This design was run with modified .lib files in place of the original ASAP7 PDK's. Gate delays, capacitances and power were changed (see the excerpt below), so these are not the results of the original ASAP7. The PDK's .lef, .gds and wire RC files are unchanged.

==> src/rtl/sqr_pkg.sv <==
// rtl/sqr_pkg.sv - shared constants and state type for the sum-of-squares datapath
//
// Purpose: single source for the default operand/result widths, the FSM state
//          enumeration and the bit-counter width used by sqr_sum and by the
//          square-root stage that consumes its OUT_W-wide result.
// Ports:   none (package).
package sqr_pkg;

   localparam int SQR_IN_W  = 16;
   localparam int SQR_OUT_W = 32;

   // Counter width; never narrower than one bit so a degenerate IN_W=1 still works.
   function automatic int cnt_width(input int w);
      return (w > 1) ? $clog2(w) : 1;
   endfunction

   localparam int SQR_CNT_W = cnt_width(SQR_IN_W);

   typedef enum logic [1:0] {
      IDLE = 2'd0,
      SQX  = 2'd1,
      SQY  = 2'd2,
      DONE = 2'd3
   } sqr_state_t;

endpackage

==> src/rtl/sqr_step.sv <==
// rtl/sqr_step.sv - one combinational shift-add multiplication step
//
// Purpose: adds operand << shift into the accumulator when the current
//          multiplier bit is set; otherwise passes the accumulator through.
// Ports:   acc      - current accumulator (OUT_W)
//          operand  - unsigned multiplicand (IN_W)
//          mbit     - multiplier bit selected for this step
//          shift    - bit position of mbit (CNT_W)
//          acc_next - accumulator after this step (OUT_W)
module sqr_step
   import sqr_pkg::*;
#(
   parameter int IN_W  = SQR_IN_W,
   parameter int OUT_W = SQR_OUT_W,
   parameter int CNT_W = SQR_CNT_W
) (
   input  logic [OUT_W-1:0] acc,
   input  logic [IN_W-1:0]  operand,
   input  logic             mbit,
   input  logic [CNT_W-1:0] shift,
   output logic [OUT_W-1:0] acc_next
);

   logic [OUT_W-1:0] widened;

   // Zero-extend before shifting so high partial-product bits are not lost.
   assign widened  = {{(OUT_W-IN_W){1'b0}}, operand};
   assign acc_next = mbit ? (acc + (widened << shift)) : acc;

endmodule

==> src/rtl/sqr_sum.sv <==
// rtl/sqr_sum.sv - sequential gx*gx + gy*gy for the gradient magnitude path
//
// Purpose: captures |gx| and |gy|, squares each with IN_W shift-add steps
//          (one bit per clock, LSB first) into a shared accumulator, and
//          presents the sum with a valid/ready handshake. Latency is a fixed
//          2*IN_W edges from the accepting edge to out_valid.
// Ports:   clk       - clock, rising edge
//          reset     - synchronous active-high reset
//          gx, gy    - signed two's-complement gradients (IN_W)
//          in_valid  - gx/gy valid
//          in_ready  - high only in IDLE
//          sum       - result (OUT_W), held until the next result or reset
//          out_valid - sum valid, high only in DONE
//          out_ready - downstream accepts sum
module sqr_sum
   import sqr_pkg::*;
#(
   parameter int IN_W  = SQR_IN_W,
   parameter int OUT_W = SQR_OUT_W
) (
   input  logic             clk,
   input  logic             reset,
   input  logic [IN_W-1:0]  gx,
   input  logic [IN_W-1:0]  gy,
   input  logic             in_valid,
   output logic             in_ready,
   output logic [OUT_W-1:0] sum,
   output logic             out_valid,
   input  logic             out_ready
);

   localparam int               CNT_W    = cnt_width(IN_W);
   localparam logic [CNT_W-1:0] CNT_LAST = CNT_W'(IN_W - 1);

   sqr_state_t       state;
   logic [CNT_W-1:0] cnt;
   logic [IN_W-1:0]  opx;
   logic [IN_W-1:0]  opy;
   logic [OUT_W-1:0] acc;
   logic [OUT_W-1:0] acc_next;
   logic [IN_W-1:0]  op_cur;
   logic             mbit;
   logic [IN_W-1:0]  gx_abs;
   logic [IN_W-1:0]  gy_abs;

   // Negating the most negative value wraps back to 2^(IN_W-1), which is
   // exactly its magnitude when read as unsigned.
   assign gx_abs = gx[IN_W-1] ? -gx : gx;
   assign gy_abs = gy[IN_W-1] ? -gy : gy;

   // The same operand is both multiplicand and multiplier for a square.
   assign op_cur = (state == SQY) ? opy : opx;
   assign mbit   = op_cur[cnt];

   sqr_step #(
      .IN_W  (IN_W),
      .OUT_W (OUT_W),
      .CNT_W (CNT_W)
   ) u_step (
      .acc      (acc),
      .operand  (op_cur),
      .mbit     (mbit),
      .shift    (cnt),
      .acc_next (acc_next)
   );

   always_ff @(posedge clk) begin
      if (reset) begin
         state     <= IDLE;
         cnt       <= '0;
         opx       <= '0;
         opy       <= '0;
         acc       <= '0;
         sum       <= '0;
         out_valid <= 1'b0;
         in_ready  <= 1'b1;
      end else begin
         case (state)
            IDLE: begin
               if (in_valid) begin
                  opx      <= gx_abs;
                  opy      <= gy_abs;
                  acc      <= '0;
                  cnt      <= '0;
                  in_ready <= 1'b0;
                  state    <= SQX;
               end
            end
            SQX: begin
               acc <= acc_next;
               if (cnt == CNT_LAST) begin
                  cnt   <= '0;
                  state <= SQY;
               end else begin
                  cnt <= cnt + CNT_W'(1);
               end
            end
            SQY: begin
               acc <= acc_next;
               if (cnt == CNT_LAST) begin
                  cnt       <= '0;
                  sum       <= acc_next;
                  out_valid <= 1'b1;
                  state     <= DONE;
               end else begin
                  cnt <= cnt + CNT_W'(1);
               end
            end
            DONE: begin
               if (out_ready) begin
                  out_valid <= 1'b0;
                  in_ready  <= 1'b1;
                  state     <= IDLE;
               end
            end
            default: begin
               state <= IDLE;
            end
         endcase
      end
   end

endmodule

==> config.mk <==
export PLATFORM = asap7
export DESIGN_NAME = sqr_sum
export DESIGN_NICKNAME = d
export VERILOG_FILES = /design/src/rtl/sqr_pkg.sv /design/src/rtl/sqr_step.sv /design/src/rtl/sqr_sum.sv
export SDC_FILE = /design/constraint.sdc
export NUM_CORES = 1
export LEC_CHECK = 0
export BUFFER_PORTS_ARGS = -buffer_cell BUFx2_ASAP7_75t_R
export CORE_ASPECT_RATIO = 1.4
export CORE_MARGIN = 1
export CORE_UTILIZATION = 45
export CORNER = TC
export CTS_BUF_LIST = BUFx16f_ASAP7_75t_R
export CTS_CLUSTER_DIAMETER = 15
export DETAILED_ROUTE_END_ITERATION = 10
export PLACE_DENSITY = 0.75
export SETUP_SLACK_MARGIN = 10.0
export SLEW_MARGIN = 20
export SYNTH_ARGS = -nofsm -noshare
export SYNTH_HDL_FRONTEND = slang
export SYNTH_SLANG_ARGS = --single-unit
export TC_NLDM_LIB_FILES = /design/modified/asap7sc7p5t_AO_RVT_TT_nldm_211120.lib /design/modified/asap7sc7p5t_INVBUF_RVT_TT_nldm_220122.lib /design/modified/asap7sc7p5t_OA_RVT_TT_nldm_211120.lib /design/modified/asap7sc7p5t_SIMPLE_RVT_TT_nldm_211120.lib /design/modified/asap7sc7p5t_SEQ_RVT_TT_nldm_220123.lib
==> constraint.sdc <==
# times in ps, capacitances in fF
create_clock -name clk -period 430 [get_ports clk]
set_input_delay 21.5 -clock clk [delete_from_list [all_inputs] [get_ports clk]]
set_output_delay 21.5 -clock clk [all_outputs]
set_load 2 [all_outputs]
==> asap7_excerpts/config.mk <==
# Some lines of asap7/config.mk
# A value set with ?= is a default, which the design's own settings replace.
export DONT_USE_CELLS          = *x1p*_ASAP7* *xp*_ASAP7*
export DONT_USE_CELLS          += SDF* ICG*
export PLACE_DENSITY ?= 0.60
export MIN_ROUTING_LAYER       ?= M2
export MIN_CLK_ROUTING_LAYER   ?= M4
export MAX_ROUTING_LAYER       ?= M7
==> asap7_excerpts/tech.lef <==
# Some lines of asap7/lef/asap7_tech_1x_201209.lef
LAYER M2
  TYPE ROUTING ;
  DIRECTION HORIZONTAL ;
  WIDTH 0.018 ;
  PITCH 0.045 0.036 ;
END M2
LAYER M3
  TYPE ROUTING ;
  DIRECTION VERTICAL ;
  PITCH 0.036 ;
  WIDTH 0.018 ;
END M3
LAYER M4
  TYPE ROUTING ;
  DIRECTION HORIZONTAL ;
  PITCH 0.048 ;
  WIDTH 0.024 ;
END M4
LAYER M5
  TYPE ROUTING ;
  DIRECTION VERTICAL ;
  PITCH 0.048 ;
  WIDTH 0.024 ;
END M5
LAYER M6
  TYPE ROUTING ;
  DIRECTION HORIZONTAL ;
  PITCH 0.064 ;
  WIDTH 0.032 ;
END M6
LAYER M7
  TYPE ROUTING ;
  DIRECTION VERTICAL ;
  PITCH 0.064 ;
  WIDTH 0.032 ;
  TYPE ROUTING ;
  DIRECTION VERTICAL ;
END M7
# Some lines of asap7/lef/asap7sc7p5t_28_R_1x_220121a.lef
SITE asap7sc7p5t
  CLASS CORE ;
  SIZE 0.054 BY 0.270 ;
END asap7sc7p5t
==> asap7_excerpts/setRC.tcl <==
# Some lines of asap7/setRC.tcl
# kohm/um and fF/um, for estimates until the routed wires are extracted.
set_layer_rc -layer M2 -resistance 4.62311E-02 -capacitance 1.84542E-01
set_layer_rc -layer M3 -resistance 3.63251E-02 -capacitance 1.53955E-01
set_layer_rc -layer M4 -resistance 2.03083E-02 -capacitance 1.89434E-01
set_layer_rc -layer M5 -resistance 1.93005E-02 -capacitance 1.71593E-01
set_layer_rc -layer M6 -resistance 1.18619E-02 -capacitance 1.76146E-01
set_layer_rc -layer M7 -resistance 1.25311E-02 -capacitance 1.47030E-01
set_wire_rc -signal -resistance 3.23151E-02 -capacitance 1.73323E-01
set_wire_rc -clock -resistance 5.13971E-02 -capacitance 1.44549E-01
==> asap7_excerpts/modified/cells.lib <==
/* Modified .lib (not the original ASAP7 values) */
/* Excerpt of the modified library that the flow read. Cells: for some kinds of gate, the type with
   the most instances after synthesis of run 1. Some cells of the worst setup path after layout of
   run 1 are included. Some of that path's arcs have their delay table, with only the index points
   near the path's slews and loads. Where several tables fit an arc's edges, the slowest sets its
   delay; tables that set no delay on this path are left out. The other tables are samples, cut to
   their first index points. All files have the units and conditions of the first. Everything else
   is left out. */
/* /design/modified/asap7sc7p5t_AO_RVT_TT_nldm_211120.lib (modified) */
library (asap7sc7p5t_AO_RVT_TT_nldm_211120) {
  delay_model : table_lookup;
  capacitive_load_unit (1,ff);
  leakage_power_unit : "1pW";
  time_unit : "1ps";
  voltage_unit : "1V";
  nom_voltage : 0.7;
  lu_table_template (delay_template_7x7_x1) {
    variable_1 : input_net_transition;
    variable_2 : total_output_net_capacitance;
  }
  cell (AO21x1_ASAP7_75t_R) {
    area : 0.08748;
    leakage_power () {
      value : 151.666;
    }
    pin (Y) {
      direction : output;
      function : "(A1 * A2) + (B)";
      max_capacitance : 46.08;
      timing () {
        related_pin : "A1";
        timing_sense : positive_unate;
        timing_type : combinational;
        cell_rise (delay_template_7x7_x1) {
          index_1 ("10, 20, 40");
          index_2 ("0.72, 1.44, 2.88");
          values ( \
            "10.9475, 12.9613, 16.6191", \
            "12.2004, 14.2164, 17.8817", \
            "14.1567, 16.2072, 19.935" \
          );
        }
      }
    }
    pin (A1) {
      direction : input;
      capacitance : 0.494862;
      rise_capacitance : 0.494862;
      fall_capacitance : 0.487256;
    }
    pin (A2) {
      direction : input;
      capacitance : 0.507318;
      rise_capacitance : 0.507318;
      fall_capacitance : 0.506953;
    }
    pin (B) {
      direction : input;
      capacitance : 0.507956;
      rise_capacitance : 0.502414;
      fall_capacitance : 0.507956;
    }
  }
}
/* /design/modified/asap7sc7p5t_INVBUF_RVT_TT_nldm_220122.lib (modified) */
library (asap7sc7p5t_INVBUF_RVT_TT_nldm_211120) {
  lu_table_template (delay_template_7x7_x1) {
    variable_1 : input_net_transition;
    variable_2 : total_output_net_capacitance;
  }
  power_lut_template (power_template_7x7_x1) {
    variable_1 : input_transition_time;
    variable_2 : total_output_net_capacitance;
  }
  cell (BUFx2_ASAP7_75t_R) {
    area : 0.0729;
    leakage_power () {
      value : 155.526;
    }
    pin (Y) {
      direction : output;
      function : "A";
      max_capacitance : 92.16;
      internal_power () {
        related_pin : "A";
        rise_power (power_template_7x7_x1) {
          index_1 ("5, 10, 20");
          index_2 ("1.44, 2.88");
          values ( \
            "0.0973241, 0.101978", \
            "0.0952829, 0.0995506", \
            "0.0910342, 0.0937586" \
          );
        }
      }
    }
    pin (A) {
      direction : input;
      capacitance : 0.416738;
      rise_capacitance : 0.416738;
      fall_capacitance : 0.416699;
    }
  }
  cell (BUFx3_ASAP7_75t_R) {
    area : 0.08748;
    pin (Y) {
      direction : output;
      function : "A";
      max_capacitance : 92.16;
      timing () {
        related_pin : "A";
        timing_sense : positive_unate;
        timing_type : combinational;
        cell_rise (delay_template_7x7_x1) {
          index_1 ("10, 20");
          index_2 ("1.44, 2.88, 5.76");
          values ( \
            "11.1202, 12.677, 15.4192", \
            "13.2595, 14.8009, 17.5247" \
          );
        }
      }
    }
    pin (A) {
      direction : input;
      capacitance : 0.49108;
      rise_capacitance : 0.49108;
      fall_capacitance : 0.491061;
    }
  }
  cell (INVx1_ASAP7_75t_R) {
    area : 0.04374;
    leakage_power () {
      value : 64.9717;
    }
    pin (Y) {
      direction : output;
      function : "!A";
      max_capacitance : 46.08;
    }
    pin (A) {
      direction : input;
      capacitance : 0.502142;
      rise_capacitance : 0.502142;
      fall_capacitance : 0.501914;
    }
  }
  cell (INVx3_ASAP7_75t_R) {
    area : 0.0729;
    pin (Y) {
      direction : output;
      function : "!A";
      max_capacitance : 92.16;
      timing () {
        related_pin : "A";
        timing_sense : negative_unate;
        timing_type : combinational;
        cell_fall (delay_template_7x7_x1) {
          index_1 ("5, 10");
          index_2 ("1.44, 2.88");
          values ( \
            "4.4721, 5.87878", \
            "5.72325, 7.42761" \
          );
        }
      }
    }
    pin (A) {
      direction : input;
      capacitance : 1.43116;
      rise_capacitance : 1.43025;
      fall_capacitance : 1.43116;
    }
  }
}
/* /design/modified/asap7sc7p5t_OA_RVT_TT_nldm_211120.lib (modified) */
library (asap7sc7p5t_OA_RVT_TT_nldm_211120) {
  lu_table_template (delay_template_7x7_x1) {
    variable_1 : input_net_transition;
    variable_2 : total_output_net_capacitance;
  }
  cell (OA211x2_ASAP7_75t_R) {
    area : 0.11664;
    pin (Y) {
      direction : output;
      function : "(A1 * B * C) + (A2 * B * C)";
      max_capacitance : 92.16;
      timing () {
        related_pin : "B";
        timing_sense : positive_unate;
        timing_type : combinational;
        when : "(A1 * A2 * C)";
        cell_fall (delay_template_7x7_x1) {
          index_1 ("5, 10");
          index_2 ("1.44, 2.88, 5.76");
          values ( \
            "29.4756, 32.8432, 38.2428", \
            "30.9417, 34.3376, 39.7054" \
          );
        }
      }
    }
    pin (A1) {
      direction : input;
      capacitance : 0.375831;
      rise_capacitance : 0.372005;
      fall_capacitance : 0.375831;
    }
    pin (A2) {
      direction : input;
      capacitance : 0.398019;
      rise_capacitance : 0.397821;
      fall_capacitance : 0.398019;
    }
    pin (B) {
      direction : input;
      capacitance : 0.303235;
      rise_capacitance : 0.303235;
      fall_capacitance : 0.298413;
    }
    pin (C) {
      direction : input;
      capacitance : 0.31143;
      rise_capacitance : 0.31143;
      fall_capacitance : 0.304809;
    }
  }
  cell (OA21x2_ASAP7_75t_R) {
    area : 0.10206;
    leakage_power () {
      value : 218.721;
    }
    pin (Y) {
      direction : output;
      function : "(A1 * B) + (A2 * B)";
      max_capacitance : 92.16;
    }
    pin (A1) {
      direction : input;
      capacitance : 0.427107;
      rise_capacitance : 0.421302;
      fall_capacitance : 0.427107;
    }
    pin (A2) {
      direction : input;
      capacitance : 0.450366;
      rise_capacitance : 0.449621;
      fall_capacitance : 0.450366;
    }
    pin (B) {
      direction : input;
      capacitance : 0.440944;
      rise_capacitance : 0.440944;
      fall_capacitance : 0.435135;
    }
  }
}
/* /design/modified/asap7sc7p5t_SIMPLE_RVT_TT_nldm_211120.lib (modified) */
library (asap7sc7p5t_SIMPLE_RVT_TT_nldm_211120) {
  lu_table_template (delay_template_7x7_x1) {
    variable_1 : input_net_transition;
    variable_2 : total_output_net_capacitance;
  }
  power_lut_template (power_template_7x7_x1) {
    variable_1 : input_transition_time;
    variable_2 : total_output_net_capacitance;
  }
  cell (AND2x2_ASAP7_75t_R) {
    area : 0.08748;
    leakage_power () {
      value : 166.262;
    }
    pin (Y) {
      direction : output;
      function : "(A * B)";
      max_capacitance : 92.16;
    }
    pin (A) {
      direction : input;
      capacitance : 0.439827;
      rise_capacitance : 0.439827;
      fall_capacitance : 0.427794;
    }
    pin (B) {
      direction : input;
      capacitance : 0.478953;
      rise_capacitance : 0.478683;
      fall_capacitance : 0.478953;
    }
  }
  cell (AND4x2_ASAP7_75t_R) {
    area : 0.11664;
    pin (Y) {
      direction : output;
      function : "(A * B * C * D)";
      max_capacitance : 92.16;
      timing () {
        related_pin : "A";
        timing_sense : positive_unate;
        timing_type : combinational;
        cell_rise (delay_template_7x7_x1) {
          index_1 ("5, 10, 20, 40");
          index_2 ("1.44, 2.88");
          values ( \
            "35.7313, 40.8524", \
            "36.8265, 42.0138", \
            "39.6121, 44.786", \
            "46.0262, 51.1536" \
          );
        }
      }
    }
    pin (A) {
      direction : input;
      capacitance : 0.540633;
      rise_capacitance : 0.539752;
      fall_capacitance : 0.540633;
    }
    pin (B) {
      direction : input;
      capacitance : 0.501551;
      rise_capacitance : 0.501551;
      fall_capacitance : 0.491602;
    }
    pin (C) {
      direction : input;
      capacitance : 0.499302;
      rise_capacitance : 0.499302;
      fall_capacitance : 0.488155;
    }
    pin (D) {
      direction : input;
      capacitance : 0.514893;
      rise_capacitance : 0.514893;
      fall_capacitance : 0.503346;
    }
  }
  cell (MAJx2_ASAP7_75t_R) {
    area : 0.13122;
    leakage_power () {
      value : 279.23;
    }
    pin (Y) {
      direction : output;
      function : "(A * B) + (A * C) + (B * C)";
      max_capacitance : 92.16;
      timing () {
        related_pin : "A";
        timing_sense : positive_unate;
        timing_type : combinational;
        cell_rise (delay_template_7x7_x1) {
          index_1 ("5, 10");
          index_2 ("1.44, 2.88, 5.76");
          values ( \
            "14.8284, 17.4597, 21.9273", \
            "15.8378, 18.4638, 22.9313" \
          );
        }
      }
    }
    pin (A) {
      direction : input;
      capacitance : 0.555785;
      rise_capacitance : 0.555446;
      fall_capacitance : 0.555785;
    }
    pin (B) {
      direction : input;
      capacitance : 1.04877;
      rise_capacitance : 1.04046;
      fall_capacitance : 1.04877;
    }
    pin (C) {
      direction : input;
      capacitance : 0.891879;
      rise_capacitance : 0.891879;
      fall_capacitance : 0.891106;
    }
  }
  cell (NAND2x1_ASAP7_75t_R) {
    area : 0.08748;
    leakage_power () {
      value : 94.8849;
    }
    pin (Y) {
      direction : output;
      function : "(!A) + (!B)";
      max_capacitance : 46.08;
      timing () {
        related_pin : "B";
        timing_sense : negative_unate;
        timing_type : combinational;
        cell_rise (delay_template_7x7_x1) {
          index_1 ("5, 10");
          index_2 ("0.72, 1.44, 2.88");
          values ( \
            "6.06168, 8.26747, 12.4878", \
            "7.31664, 9.48139, 13.7105" \
          );
        }
      }
      internal_power () {
        related_pin : "B";
        rise_power (power_template_7x7_x1) {
          index_1 ("5, 10");
          index_2 ("0.72, 1.44, 2.88");
          values ( \
            "0.133788, 0.13911, 0.14342", \
            "0.128524, 0.132694, 0.137517" \
          );
        }
      }
    }
    pin (A) {
      direction : input;
      capacitance : 1.0694;
      rise_capacitance : 1.0694;
      fall_capacitance : 1.03029;
    }
    pin (B) {
      direction : input;
      capacitance : 1.06956;
      rise_capacitance : 1.06795;
      fall_capacitance : 1.06956;
    }
  }
  cell (NOR2x1_ASAP7_75t_R) {
    area : 0.08748;
    leakage_power () {
      value : 89.4485;
    }
    pin (Y) {
      direction : output;
      function : "(!A * !B)";
      max_capacitance : 46.08;
      timing () {
        related_pin : "A";
        timing_sense : negative_unate;
        timing_type : combinational;
        cell_rise (delay_template_7x7_x1) {
          index_1 ("5, 10, 20");
          index_2 ("0.72, 1.44, 2.88");
          values ( \
            "7.50189, 9.76969, 14.2373", \
            "8.71725, 11.003, 15.4938", \
            "10.6469, 13.1903, 17.7052" \
          );
        }
      }
    }
    pin (A) {
      direction : input;
      capacitance : 0.881197;
      rise_capacitance : 0.848094;
      fall_capacitance : 0.881197;
    }
    pin (B) {
      direction : input;
      capacitance : 0.895118;
      rise_capacitance : 0.895118;
      fall_capacitance : 0.892945;
    }
  }
  cell (OR3x1_ASAP7_75t_R) {
    area : 0.08748;
    leakage_power () {
      value : 90.8836;
    }
    pin (Y) {
      direction : output;
      function : "(A) + (B) + (C)";
      max_capacitance : 46.08;
      timing () {
        related_pin : "B";
        timing_sense : positive_unate;
        timing_type : combinational;
        cell_rise (delay_template_7x7_x1) {
          index_1 ("10, 20");
          index_2 ("0.72, 1.44");
          values ( \
            "15.8753, 19.0053", \
            "18.9683, 22.12" \
          );
        }
      }
    }
    pin (A) {
      direction : input;
      capacitance : 0.479122;
      rise_capacitance : 0.479122;
      fall_capacitance : 0.477424;
    }
    pin (B) {
      direction : input;
      capacitance : 0.44798;
      rise_capacitance : 0.438812;
      fall_capacitance : 0.44798;
    }
    pin (C) {
      direction : input;
      capacitance : 0.448212;
      rise_capacitance : 0.438188;
      fall_capacitance : 0.448212;
    }
  }
  cell (XNOR2x2_ASAP7_75t_R) {
    area : 0.16038;
    leakage_power () {
      value : 274.383;
    }
    pin (Y) {
      direction : output;
      function : "(A * B) + (!A * !B)";
      max_capacitance : 92.16;
    }
    pin (A) {
      direction : input;
      capacitance : 0.768397;
      rise_capacitance : 0.76503;
      fall_capacitance : 0.768397;
    }
    pin (B) {
      direction : input;
      capacitance : 0.742875;
      rise_capacitance : 0.742875;
      fall_capacitance : 0.660258;
    }
  }
  cell (XOR2x2_ASAP7_75t_R) {
    area : 0.16038;
    pin (Y) {
      direction : output;
      function : "(A * !B) + (!A * B)";
      max_capacitance : 92.16;
      timing () {
        related_pin : "B";
        timing_sense : negative_unate;
        timing_type : combinational;
        when : "A";
        cell_rise (delay_template_7x7_x1) {
          index_1 ("5, 10");
          index_2 ("1.44, 2.88");
          values ( \
            "35.1373, 39.2308", \
            "37.0169, 41.1107" \
          );
        }
      }
    }
    pin (A) {
      direction : input;
      capacitance : 0.727461;
      rise_capacitance : 0.662926;
      fall_capacitance : 0.727461;
    }
    pin (B) {
      direction : input;
      capacitance : 0.767904;
      rise_capacitance : 0.767904;
      fall_capacitance : 0.761826;
    }
  }
}
/* /design/modified/asap7sc7p5t_SEQ_RVT_TT_nldm_220123.lib (modified) */
library (asap7sc7p5t_SEQ_RVT_TT_nldm_220123) {
  lu_table_template (delay_template_7x7) {
    variable_1 : input_net_transition;
    variable_2 : total_output_net_capacitance;
  }
  power_lut_template (passive_power_template_7x1) {
    variable_1 : input_transition_time;
  }
  cell (DFFHQNx1_ASAP7_75t_R) {
    area : 0.2916;
    leakage_power () {
      value : 222.845;
    }
    pin (QN) {
      direction : output;
      function : "IQN";
      max_capacitance : 46.08;
      timing () {
        related_pin : "CLK";
        timing_sense : non_unate;
        timing_type : rising_edge;
        cell_rise (delay_template_7x7) {
          index_1 ("5, 10");
          index_2 ("1.44, 2.88, 5.76");
          values ( \
            "37.2661, 42.9803, 52.5618", \
            "38.5126, 44.228, 53.8082" \
          );
        }
      }
    }
    pin (CLK) {
      direction : input;
      capacitance : 0.34181;
      rise_capacitance : 0.341616;
      fall_capacitance : 0.34181;
      internal_power () {
        when : "(!D * !QN)";
        fall_power (passive_power_template_7x1) {
          index_1 ("5, 10");
          values ( \
            "0.424639, 0.4221" \
          );
        }
      }
    }
    pin (D) {
      direction : input;
      capacitance : 0.402352;
      rise_capacitance : 0.402352;
      fall_capacitance : 0.400108;
    }
    ff (IQN,IQNN) {
      clocked_on : "CLK";
      next_state : "!D";
    }
  }
}
# results with the modified .lib
# Word-level counts from Yosys, hierarchy flattened

Cells that the tools add are included.
W data, S select, Z words.

Bits in registers: 104
Input port bits: 36
Output and inout bits: 34
Word-level logic and storage cells: 55

$add $sub $neg: 4
Magnitude comparators: 1
Equality and inequality tests: 8
Shifts and indexed selects: 1
Mux-type cells: 22
Reduce and logical (&&, ||, !) cells: 11

Operators with widths:

| kind                  | number |
|---|---|
| $mux W32              | 2 |
| $pmux W32 S2          | 1 |
| $mux W16              | 3 |
| $add A32 B32 Y32      | 1 |
| $neg A16 Y16          | 2 |
| $shl A16 B4 Y32       | 1 |
| $mux W2               | 4 |
| $mux W4               | 2 |
| $pmux W2 S4           | 1 |
| $pmux W4 S2           | 1 |
| $ne A2 B2 Y1 const B  | 3 |
| $reduce_and A2 Y1     | 3 |
| $reduce_and A3 Y1     | 2 |
| $reduce_bool A2 Y1    | 3 |
| $lt A4 B5 Y1 const B  | 1 |
| $mux W1               | 5 |
| $add A4 B1 Y4 const B | 1 |
| $bmux W1 S4           | 1 |
| $eq A2 B2 Y1 const B  | 2 |
| $eq A4 B4 Y1 const B  | 1 |
| $pmux W1 S2           | 2 |
| $reduce_and A4 Y1     | 1 |
| $eq A2 B1 Y1 const B  | 1 |
| $logic_not A2 Y1      | 1 |
| 2 further kinds       | 2 |

# Depth between registers and ports, before layout

Gate-level depths: netlist of run 1.

Word-level depth: 6
Mapped depth: 19
Gate-level depth less buffers: 14

# Modules after synthesis

From an unflattened synthesis of run 1, not the netlist that was laid out.

Cells, all modules: 1,345
Area total of the unflattened synthesis: 153.352 µm²

Modules (own cells, without submodules):

| module   | times used | cells an instance | area an instance (µm²) | sequential area each (µm²) |
|---|---|---|---|---|
| sqr_sum  | 1          | 686               | 81.765                 | 30.326 |
| sqr_step | 1          | 659               | 71.588                 | 0.000 |

# Least setup slack after synthesis of run 1

Ideal clock, no wire load.

Kind: register -> register
Start point: register cnt[0]
End point: register sum[27]
Setup time: 11.2 ps
Data arrival time: 463.6 ps
Data required time: 418.8 ps
Slack: -44.8 ps
Cell stages (with the launch flop): 17
Buffers on the path: 2
Clock period less this slack: 474.8 ps
Cells stage by stage: DFFHQNx1 BUFx2 AND2x2 AO221x1 OA211x2 OR3x1 AO221x1 BUFx2 XNOR2x2 AND4x2 AND3x1 AOI221x1 OA31x2 OA21x2 XOR2x2 AND5x1 OR3x1

Word-level cells in the longest chain between the ends: 3
Elaborated cells between the ends (all ways): 7
Classes of those cells: add/sub (1); eq/ne (1); shift (1); mux (3); reduce/logical (1)

Ends and longest elaborated chain:

| what                                                  | line                          | source |
|---|---|---|
| start, declared                                       | sqr_sum.sv:36                 | `logic [CNT_W-1:0] cnt;` |
| start signal, assigned                                | sqr_sum.sv:95                 | `cnt <= cnt + CNT_W'(1);` |
| start signal, assigned                                | sqr_sum.sv:106                | `cnt <= cnt + CNT_W'(1);` |
| $shl A16 B4 Y32 / $bmux W1 S4 (equally long branches) | sqr_step.sv:28, sqr_sum.sv:53 |  |
| $add A32 B32 Y32 / $mux W1 (equally long branches)    | sqr_step.sv:28, sqr_sum.sv:53 |  |
| $mux W32                                              | sqr_step.sv:28                | `assign acc_next = mbit ? (acc + (widened << shift)) : acc;` |
| end signal, assigned                                  | sqr_sum.sv:102                | `sum <= acc_next;` |
| end, declared                                         | sqr_sum.sv:27                 | `output logic [OUT_W-1:0] sum,` |

Several ways; a longest one is shown, not always the timed one. The select of a mux whose other input is x is not followed.
A chain may end at the register's enable or synchronous reset.

# Final worst setup path of run 1

Ends and elaborated chain as after synthesis.

# The excerpt's cells in the synthesized netlist of run 1

Instances and area:

| cell type                     | number | total area (µm²) |
|---|---|---|
| BUFx2                         | 155    | 11.300 |
| NAND2x1                       | 118    | 10.323 |
| DFFHQNx1                      | 104    | 30.326 |
| AND2x2                        | 98     | 8.573 |
| OA21x2                        | 94     | 9.594 |
| OR3x1                         | 94     | 8.223 |
| AO21x1                        | 79     | 6.911 |
| INVx1                         | 79     | 3.455 |
| OA211x2                       | 77     | 8.981 |
| XNOR2x2                       | 54     | 8.661 |
| NOR2x1                        | 52     | 4.549 |
| XOR2x2                        | 27     | 4.330 |
| MAJx2                         | 15     | 1.968 |
| BUFx3                         | 5      | 0.437 |
| AND4x2                        | 3      | 0.350 |
| INVx3                         | 1      | 0.073 |
| types not in the excerpt (32) | 326    | 40.285 |
| total                         | 1,381  | 158.339 |

# Worst setup path after layout of run 1, arc by arc

With extracted wires. A load is pins plus wire; the timer also models wire resistance, so a delay can differ from the table's value at that load.

Kind: register -> register
Clock arrival at the launching flip-flop: 30.6 ps

Arc by arc:

| cell type | arc       | transitions  | input wire delay (ps) | slew at the input (ps) | load (fF) | cell delay (ps) |
|---|---|---|---|---|---|---|
| DFFHQNx1  | CLK -> QN | rise -> rise | 0.0                   | 8.5                    | 1.56      | 38.6 |
| BUFx3     | A -> Y    | rise -> rise | 0.1                   | 18.6                   | 2.31      | 13.8 |
| INVx3     | A -> Y    | rise -> fall | 0.3                   | 7.5                    | 2.41      | 6.1 |
| BUFx6f    | A -> Y    | fall -> fall | 0.1                   | 6.9                    | 5.26      | 11.3 |
| OA211x2   | B -> Y    | fall -> fall | 0.5                   | 7.9                    | 0.61      | 28.4 |
| OR5x1     | C -> Y    | fall -> fall | 0.0                   | 10.6                   | 2.26      | 53.7 |
| BUFx3     | A -> Y    | fall -> fall | 0.5                   | 28.8                   | 2.03      | 16.6 |
| NAND2x1   | B -> Y    | fall -> rise | 0.4                   | 6.7                    | 1.25      | 8.1 |
| AO21x1    | A1 -> Y   | rise -> rise | 0.1                   | 12.5                   | 0.76      | 11.3 |
| AND4x2    | A -> Y    | rise -> rise | 0.1                   | 6.8                    | 1.32      | 35.7 |
| AND4x2    | A -> Y    | rise -> rise | 0.1                   | 17.4                   | 1.22      | 38.1 |
| AND3x1    | A -> Y    | rise -> rise | 0.1                   | 16.9                   | 0.83      | 28.0 |
| AOI221x1  | B2 -> Y   | rise -> fall | 0.1                   | 14.8                   | 0.47      | 8.4 |
| OA31x2    | B1 -> Y   | fall -> fall | 0.0                   | 12.3                   | 1.53      | 24.6 |
| OA21x2    | A2 -> Y   | fall -> fall | 0.1                   | 11.5                   | 0.97      | 20.5 |
| XOR2x2    | B -> Y    | fall -> rise | 0.1                   | 8.1                    | 1.90      | 37.6 |
| AND5x1    | A -> Y    | rise -> rise | 0.1                   | 15.9                   | 0.65      | 40.0 |
| OR3x1     | B -> Y    | rise -> rise | 0.1                   | 18.9                   | 0.44      | 17.4 |

Data arrival time: 471.5 ps
Data required time: 450.6 ps
Slack: -20.9 ps

# results with the modified .lib
==> results of run 1 <==
[timing repair]
action,in CTS,in global routing
pin swaps,65,51
endpoints found under the setup margin,40,42
setup buffers,26,14
cloned,7,0
resized for setup,33,19
[sequential cells by signal, indices dropped and copies added, names as in the netlist]
register   count
sum           32
state          2
opx           16
in_ready       1
out_valid      1
acc           32
cnt            4
opy           16
[layer usage]
metal / vias up / part of all wire, % / track usage [%]
M1: 5290 / - / -
M2: 7380 / 33 / 21.9
M3: 815 / 55 / 25.9
M4: 93 / 8.4 / 1.70
M5: 0 / 3.6 / 3.22
M6: 0 / 0 / 0
M7: - / 0 / 0
[kinds of logic (layout without fill, tap and decap cells)]
family                     Yosys count  in the layout  share of synthesized area (%)
DFF                                104            104                           19.2
and+or+nand+nor                    519            519                           30.0
adders and majority gates           15             15                           1.24
xor gates and xnor gates            87             87                           8.87
AOI/OAI and AO/OA                  413            413                           30.9
buffers and inverters              243            462                           9.89
[placed cells by master, fill, tap and decap left out, types with 12 or more instances in the layout]
cell      count
OR4x1        22
OA21x2       94
DFFHQNx1    103
AO221x1      23
MAJx2        15
AND4x1       14
OAI21x1      29
INVx1        77
OR2x2        27
OA33x2       15
OA211x2      77
NOR2x1       51
NAND2x1     112
OR3x1        94
AND2x4       12
XNOR2x2      54
BUFx2        70
AND3x1       56
AO21x1       77
BUFx6f       31
XOR2x2       27
AND2x2       86
BUFx3       255
AOI21x1      32
[final cells by class]
cell class,instances,area [µm²]
Inverter,81,3.79
Multi-Input combinational cell,1034,114
Fill cell,1725,156
Timing Repair inverter,3,0.292
Clock inverter,6,0.496
Sequential cell,104,30.3
Timing Repair Buffer,363,32.9
Clock buffer,9,2.89
Tap cell,162,4.72
[worst paths after layout]
path                        startpoint  depth (start not counted)                      to
hold / removal               out_ready                          3  out_valid$_SDFFE_PP0P_
setup / recovery   cnt[0]$_SDFFE_PP0P_                         17    sum[27]$_SDFFE_PP0P_
hold reg to reg   sum[28]$_SDFFE_PP0P_                          1    sum[28]$_SDFFE_PP0P_
setup reg to reg   cnt[0]$_SDFFE_PP0P_                         17    sum[27]$_SDFFE_PP0P_
[critical path, cell delays in order, from the launching register on]
cell,delay [ps]
DFFHQNx1,39
BUFx3,14
INVx3,6
BUFx6f,11
OA211x2,28
OR5x1,54
BUFx3,17
NAND2x1,8
AO21x1,11
AND4x2,36
AND4x2,38
AND3x1,28
AOI221x1,8
OA31x2,25
OA21x2,21
XOR2x2,38
AND5x1,40
OR3x1,17
[power by group]
group	switching [W]	total, W	internal, W
Combinational	0.000119	0.000237	0.000117
Clock	0.0000971	0.000184	0.0000871
Sequential	0.00000947	0.000234	0.000225
Total	0.000226	0.000655	0.000429
[stage by stage]
step	power [W]	TNS [ps]	std cells
after floorplan	0.000407	-162	1381
after global placement	0.000458	-291	1701
final	0.000655	-357	1762
after detailed placement	0.000461	-405	1701
after global routing	0.000674	-489	1762
after CTS	0.000652	-207	1749
==> impl_metrics.py, run 1 <==
metrics = {
    "yosys": {
        "synth_top_flop_cell": "DFFHQNx1",
        "yosysMostFrequentCell": "BUFx2",
        "synth_cells": 1381,
        "synth_area_um2": 158,
        "yosysWarnings": 1,
        "synth_top_area_share_pct": 19.2,
        "syn_nets": 1417,
        "async_reset_ff_share_pct": 0,
        "ys_seq_elements": 104,
        "synth.avg_cell_area_um2": 0.115,
        "yosysSeqAreaShare_pct": 19.2,
        "synthDistinctLibCells": 48,
        "synthTopCellsByArea": "DFFHQNx1 (19%), BUFx2 (7.1%), NAND2x1 (6.5%), OA21x2 (6.1%), OA211x2 (5.7%)",
        "synth_top_cell_by_area": "DFFHQNx1",
        "synth_common_cells": "BUFx2 (155), NAND2x1 (118), DFFHQNx1 (104)",
    },
    "timing": {
        "slew-limit-headroom_pct": 56.7,
        "setup_viol": 34,
        "holdWs_ps": 9.56,
        "fin_crit_ps": 451,
        "tightest_slew_ps": 139,
        "rsz0062_at_grt": "true",
        "hold_violations": 0,
        "setup_ws_ps": -20.9,
        "fin_worst_skew_ps": 2.98,
        "fmax_mhz": 2220,
        "period_share_pct": 105,
        "slew_viol_final": 0,
    },
    "power_and_ir_drop": {
        "p_leak_nw": 242,
        "peakVddDrop_mv": 2.23,
        "p_per_area_mw_per_mm2": 3450,
    },
    "cts": {
        "clk_pin_slew_ps": 9,
        "ctsHoldBuffers": 0,
        "root_buffer": "BUFx16f",
        "cts_buffers": 9,
        "htree_levels": 3,
        "clock-sinks": 104,
        "cts_tree": "done",
        "clkLatencyLatePin_ps": 31,
        "cts_buffer_depth": 2,
    },
    "route": {
        "viasPerCell": 7.71,
        "vias": 13578,
        "wl_m4_um": 340,
        "ant_nets": 0,
        "dr_wl_m3_um": 2250,
        "firstDrtPassIters": 4,
        "drt_iter0_drc": 328,
        "m2_length_um": 1330,
        "drc": 0,
        "wl_per_cell_um": 2.31,
        "finalWirelength_um": 4070,
    },
    "cells_and_area": {
        "final_core_util_pct": 54.9,
        "stdcell_area_um2": 190,
        "num_antenna_cells": 0,
        "drive_above_1_share_pct": 52.8,
        "nets": 1632,
        "area_growth_pct": 19.9,
    },
    "floorplanning": {
        "core_area_um2": 346,
        "num_io_pins": 70,
        "die_x_um": 17.9,
        "initial_utilization_pct": 45.8,
        "row_count": 81,
        "die_y_um": 24.2,
        "die-area_um2": 432,
    },
    "critical_path": {
        "start_kind": "flip-flop",
        "path_class": "flip-flop to flip-flop",
        "worstPathMaxFanout": 6,
        "cp.arrival_ps": 471,
        "cp.required_ps": 451,
        "end_kind": "flip-flop",
        "rrSetupSlack_ps": -21,
    },
    "global_route": {
        "gr-usage-all-layers_pct": 11.0,
        "gr-total-overflow": 0,
        "grt_pass1_wl_um": 6160,
        "grt_pass1_vias": 12267,
        "grt_start_max_net_pins": 57,
    },
    "status": {
        "status": "finished, violations left",
        "failed_checks": "setup timing",
    },
    "placement": {
        "dp_hpwl_um": 3180,
        "placed_cell_area_um2": 180,
        "place_ws_ps": -23.5,
        "gp_congestion": 0.621,
        "port_buffers": 69,
    },
    "flow_run": {
        "timing.max_cap.violations": 0,
    },
    "worst_hold_path": {
        "hold_path.class": "primary input to flip-flop",
    },
}
Power figures use the tool's default switching activity.
==> inputs of run 2 (changes only) <==
- CORE_ASPECT_RATIO: 1.4 -> default
# results with the modified .lib
==> impl_metrics.py, run 2 (synthesized netlist as in run 1, its figures left out) <==
metrics = {
    "floorplanning": {
        "core_area_um2": 348,
        "initial_utilization_pct": 45.5,
        "num_io_pins": 70,
        "die_x_um": 20.8,
        "die_y_um": 20.8,
        "row_count": 69,
        "die-area_um2": 431,
    },
    "timing": {
        "slew-limit-headroom_pct": 54.4,
        "fin_tns_setup_ps": -197,
        "fin_worst_skew_ps": 4.84,
        "setup_viol": 25,
        "fin_crit_ps": 448,
        "fmax_mhz": 2230,
        "hold_violations": 0,
        "rsz0062_at_grt": "true",
        "tightest_slew_ps": 146,
        "setup_ws_ps": -18.1,
        "period_share_pct": 104,
        "slew_viol_final": 0,
    },
    "route": {
        "ant_nets": 0,
        "dr_wl_m3_um": 2000,
        "viasPerCell": 7.91,
        "finalWirelength_um": 3960,
        "m2_length_um": 1440,
        "vias": 13432,
        "firstDrtPassIters": 4,
        "wl_m4_um": 394,
        "drc": 0,
        "drt_iter0_drc": 327,
        "wl_per_cell_um": 2.33,
    },
    "cells_and_area": {
        "final_core_util_pct": 53.1,
        "mostFrequentLayoutCells": "BUFx3 (230), NAND2x1 (112), DFFHQNx1 (104)",
        "fill_cells": 1708,
        "area_growth_pct": 16.7,
        "largest_registers": "acc x32, sum x32",
        "layout_commonest_cell": "BUFx3",
        "nets": 1591,
        "stdcell_area_um2": 185,
        "num_antenna_cells": 0,
        "drive_above_1_share_pct": 51.3,
    },
    "critical_path": {
        "crit_cells": 16,
        "slowest_stage": "AND5x1",
        "endpoint": "sum[27]$_SDFFE_PP0P_",
        "slowest_delay_ps": 39,
        "crit_buf_inv": 2,
        "cp.required_ps": 451,
        "start_kind": "flip-flop",
        "worstPathMaxFanout": 13,
        "reg2reg_to": "sum[27]$_SDFFE_PP0P_",
        "end_kind": "flip-flop",
        "crit_chain": "BUFx6f -> BUFx3 -> AND2x2 -> AO221x1 -> OA211x2 -> OR2x2 -> AO221x1 -> XNOR2x2 -> AND4x2 -> AND3x1 -> AOI221x1 -> OA31x2 -> OA21x2 -> XOR2x2 -> AND5x1 -> OR3x1",
        "cp.arrival_ps": 469,
        "setup.worst_path.start": "cnt[0]$_SDFFE_PP0P_",
        "crit_family": "simple AND/OR/NAND/NOR gates",
        "reg2reg_depth": 16,
        "r2r-start": "cnt[0]$_SDFFE_PP0P_",
        "rrSetupSlack_ps": -18,
        "crit_path_frequent_cell": "AO221x1",
        "path_class": "flip-flop to flip-flop",
    },
    "placement": {
        "gp_congestion": 0.646,
        "port_buffers": 69,
        "dp_hpwl_um": 3100,
        "placed_cell_area_um2": 179,
    },
    "cts": {
        "clock-sinks": 104,
        "clkLatencyLatePin_ps": 33,
        "cts_buffer_depth": 2,
        "cts_buffers": 9,
        "root_buffer": "BUFx16f",
        "ctsHoldBuffers": 0,
        "htree_levels": 3,
        "cts_tree": "done",
        "clk_pin_slew_ps": 7,
    },
    "flow_run": {
        "timing.max_cap.violations": 0,
    },
    "global_route": {
        "gr-usage-all-layers_pct": 11.0,
        "gr-total-overflow": 0,
        "grt_pass1_wl_um": 6120,
        "grt_pass1_vias": 12227,
        "grt_start_max_net_pins": 84,
    },
    "status": {
        "status": "finished, violations left",
        "failed_checks": "setup timing",
    },
    "power_and_ir_drop": {
        "p_leak_nw": 232,
        "peakVddDrop_mv": 2.12,
        "p_per_area_mw_per_mm2": 3510,
        "power_w": 0.000649,
    },
    "worst_hold_path": {
        "hold_path.class": "primary input to flip-flop",
    },
}
==> run 2: metal layers <==
layer / vias to the layer above / GRT usage [%] / share of wire (%)
M7: - / 0 / 0
M6: 0 / 0 / 0
M5: 0 / 2.60 / 2.9
M4: 77 / 2.34 / 10
M3: 836 / 23.5 / 51
M2: 7307 / 24.5 / 36
M1: 5212 / - / -
==> run 2: worst min-delay path by stage <==
| stage | startpoint | end | slack, ps | cells after the start |
|---|---|---|---|---|
| detailed placement | sum[28]$_SDFFE_PP0P_ | sum[28]$_SDFFE_PP0P_ | 39 | 1 |
| global placement | sum[28]$_SDFFE_PP0P_ | sum[28]$_SDFFE_PP0P_ | 38 | 1 |
| global route | out_ready | out_valid$_SDFFE_PP0P_ | 9 | 3 |
| CTS | out_ready | out_valid$_SDFFE_PP0P_ | 7 | 3 |
| floorplan | out_ready | out_valid$_SDFFE_PP0P_ | 28 | 2 |
| finish | out_ready | out_valid$_SDFFE_PP0P_ | 10 | 3 |
==> run 2: area by class of cell <==
class	instances	area, µm²	share of cell area (%)
Tap cell	138	4.02	2.18
Timing Repair Buffer	324	28.9	15.6
Clock buffer	10	3.21	1.74
Inverter	81	3.76	2.04
Sequential cell	104	30.3	16.4
Clock inverter	6	0.379	0.205
Timing Repair inverter	1	0.0875	0.0473
Multi-Input combinational cell	1034	114	61.8
==> run 2: report_power, final <==
part           leakage [nW]  total [W]  internal [W]  switching [W]
Sequential             22.3   0.000234      0.000225     0.00000911
Clock                  6.29   0.000186     0.0000938      0.0000925
Combinational           204   0.000228      0.000112       0.000116
==> run 2: timing repair <==
action,4_1_cts,5_1_grt
pin swaps,21,21
gates cloned,0,1
gates resized for setup,16,2
setup endpoints to repair,37,42
setup buffers,5,8
==> run 2: through the flow <==
stage	hold slack, ps	instances	setup slack (ps)
after floorplan	28.3	1381	-28.8
after global placement	38.4	1668	-15.1
after detailed placement	38.8	1668	-18.2
after CTS	6.88	1689	-19.1
after global routing	8.54	1698	-29.9
final	10.4	1698	-18.1
==> run 2: worst min-delay path: stages <==
cell and delay, ps:
BUFx2 11, AO21x1 11, AOI21x1 4
==> inputs of run 3 (changes only) <==
- CELL_PAD_IN_SITES_DETAIL_PLACEMENT: default -> 0
- CELL_PAD_IN_SITES_GLOBAL_PLACEMENT: default -> 1
- CORE_UTILIZATION: 45 -> 44
- PLACE_DENSITY: 0.75 -> 0.88
# results with the modified .lib
==> impl_metrics.py, run 3 (synthesized netlist as in run 1, its figures left out) <==
metrics = {
    "status": {
        "status": "finished, violations left",
        "failed_checks": "setup timing",
    },
    "timing": {
        "fmax_mhz": 2210,
        "slew_viol_final": 0,
        "slew-limit-headroom_pct": 52.6,
        "setup_ws_ps": -22.9,
        "fin_worst_skew_ps": 6.89,
        "setup_viol": 32,
        "rsz0062_at_grt": "true",
        "fin_tns_setup_ps": -465,
        "fin_crit_ps": 453,
        "tightest_slew_ps": 152,
        "hold_violations": 0,
        "period_share_pct": 105,
    },
    "worst_hold_path": {
        "hold_path.class": "primary input to flip-flop",
    },
    "cts": {
        "clock-sinks": 104,
        "cts_buffers": 9,
        "clkLatencyLatePin_ps": 34,
        "cts_tree": "done",
        "root_buffer": "BUFx16f",
        "cts_buffer_depth": 2,
        "htree_levels": 3,
        "clk_pin_slew_ps": 8,
    },
    "global_route": {
        "gr-total-overflow": 0,
        "grt_pass1_wl_um": 6210,
        "grt_pass1_vias": 11993,
        "gr-usage-all-layers_pct": 11.0,
        "grt_start_max_net_pins": 55,
    },
    "route": {
        "drc": 0,
        "ant_nets": 0,
        "wl_m4_um": 444,
        "firstDrtPassIters": 6,
        "drt_iter0_drc": 378,
        "dr_wl_m3_um": 2060,
        "m2_length_um": 1460,
        "finalWirelength_um": 4070,
        "viasPerCell": 7.97,
        "vias": 13597,
        "wl_per_cell_um": 2.39,
    },
    "floorplanning": {
        "die_x_um": 21.0,
        "row_count": 69,
        "die_y_um": 21.0,
        "num_io_pins": 70,
        "core_area_um2": 352,
        "initial_utilization_pct": 45.0,
        "die-area_um2": 440,
    },
    "critical_path": {
        "path_class": "flip-flop to flip-flop",
        "worstPathMaxFanout": 16,
        "cp.arrival_ps": 472,
        "end_kind": "flip-flop",
        "start_kind": "flip-flop",
        "cp.required_ps": 449,
    },
    "cells_and_area": {
        "area_growth_pct": 17.5,
        "num_antenna_cells": 0,
        "nets": 1599,
        "layout_commonest_cell": "BUFx3",
        "drive_above_1_share_pct": 51.7,
        "final_core_util_pct": 52.8,
        "mostFrequentLayoutCells": "BUFx3 (234), NAND2x1 (114), DFFHQNx1 (103)",
        "largest_registers": "acc x32, sum x32",
    },
    "placement": {
        "dp_hpwl_um": 3140,
        "port_buffers": 69,
        "gp_congestion": 0.669,
    },
    "power_and_ir_drop": {
        "p_leak_nw": 235,
        "peakVddDrop_mv": 2.13,
        "p_per_area_mw_per_mm2": 3560,
    },
    "flow_run": {
        "timing.max_cap.violations": 0,
    },
}
run 3: final timing paths:
kind	from	to	slack (ps)	depth (start not counted)
max reg2reg	state[0]$_SDFFE_PP0P_	sum[27]$_SDFFE_PP0P_	-23	16
min reg2reg	sum[28]$_SDFFE_PP0P_	sum[28]$_SDFFE_PP0P_	40	1
min	out_ready	state[1]$_SDFFE_PP0P_	6	3
max	state[0]$_SDFFE_PP0P_	sum[27]$_SDFFE_PP0P_	-23	16
run 3: routing by layer:
metal	track usage (%)	share of wire (%)
M2	24.8	36
M3	23.1	51
M4	2.92	11
M5	2.64	2.7
M6	0	0
M7	0	0
run 3: area by class of cell:
| class | count | area, µm² |
|---|---|---|
| Sequential cell | 104 | 30.3 |
| Timing Repair inverter | 2 | 0.175 |
| Clock inverter | 5 | 0.365 |
| Clock buffer | 11 | 3.53 |
| Tap cell | 138 | 4.02 |
| Inverter | 81 | 3.72 |
| Multi-Input combinational cell | 1034 | 114 |
| Fill cell | 1774 | 166 |
| Timing Repair Buffer | 331 | 29.6 |
run 3: critical path: stages, from the launching register on:
cell and delay (ps):
DFFHQNx1 41, BUFx6f 14, INVx6 8, BUFx3 13, OA21x2 24, OA33x2 39
AO221x1 21, OA222x2 26, XNOR2x2 33, AND4x2 41, AND3x1 29, AOI221x1 8
OA31x2 25, OA21x2 20, XOR2x2 36, AND5x1 39, OR3x1 16
run 3: where the power goes:
part | internal [W] | switching [W]
Combinational | 0.000112 | 0.000116
Clock | 0.000103 | 0.0000954
Sequential | 0.000225 | 0.00000984
Total | 0.000440 | 0.000221
run 3: timing repair:
action | CTS | global route
hold buffers | 0 | 0
setup buffers | 25 | 12
setup endpoints to repair | 40 | 42
pin swaps | 82 | 47
gates cloned | 5 | 0
resized for setup | 20 | 6
run 3: through the flow:
stage                     hold slack (ps)  power, W  cells  area, µm²  setup WS, ps
after detailed placement             40.1  0.000458   1651        177         -20.7
after CTS                            4.47  0.000661   1695        185         -18.2
final                                5.94  0.000662   1706        186         -22.9
after global routing                 5.35  0.000680   1706        186         -32.0
after floorplan                      28.3  0.000407   1381        160         -28.8
after global placement               39.5  0.000455   1651        177         -17.0
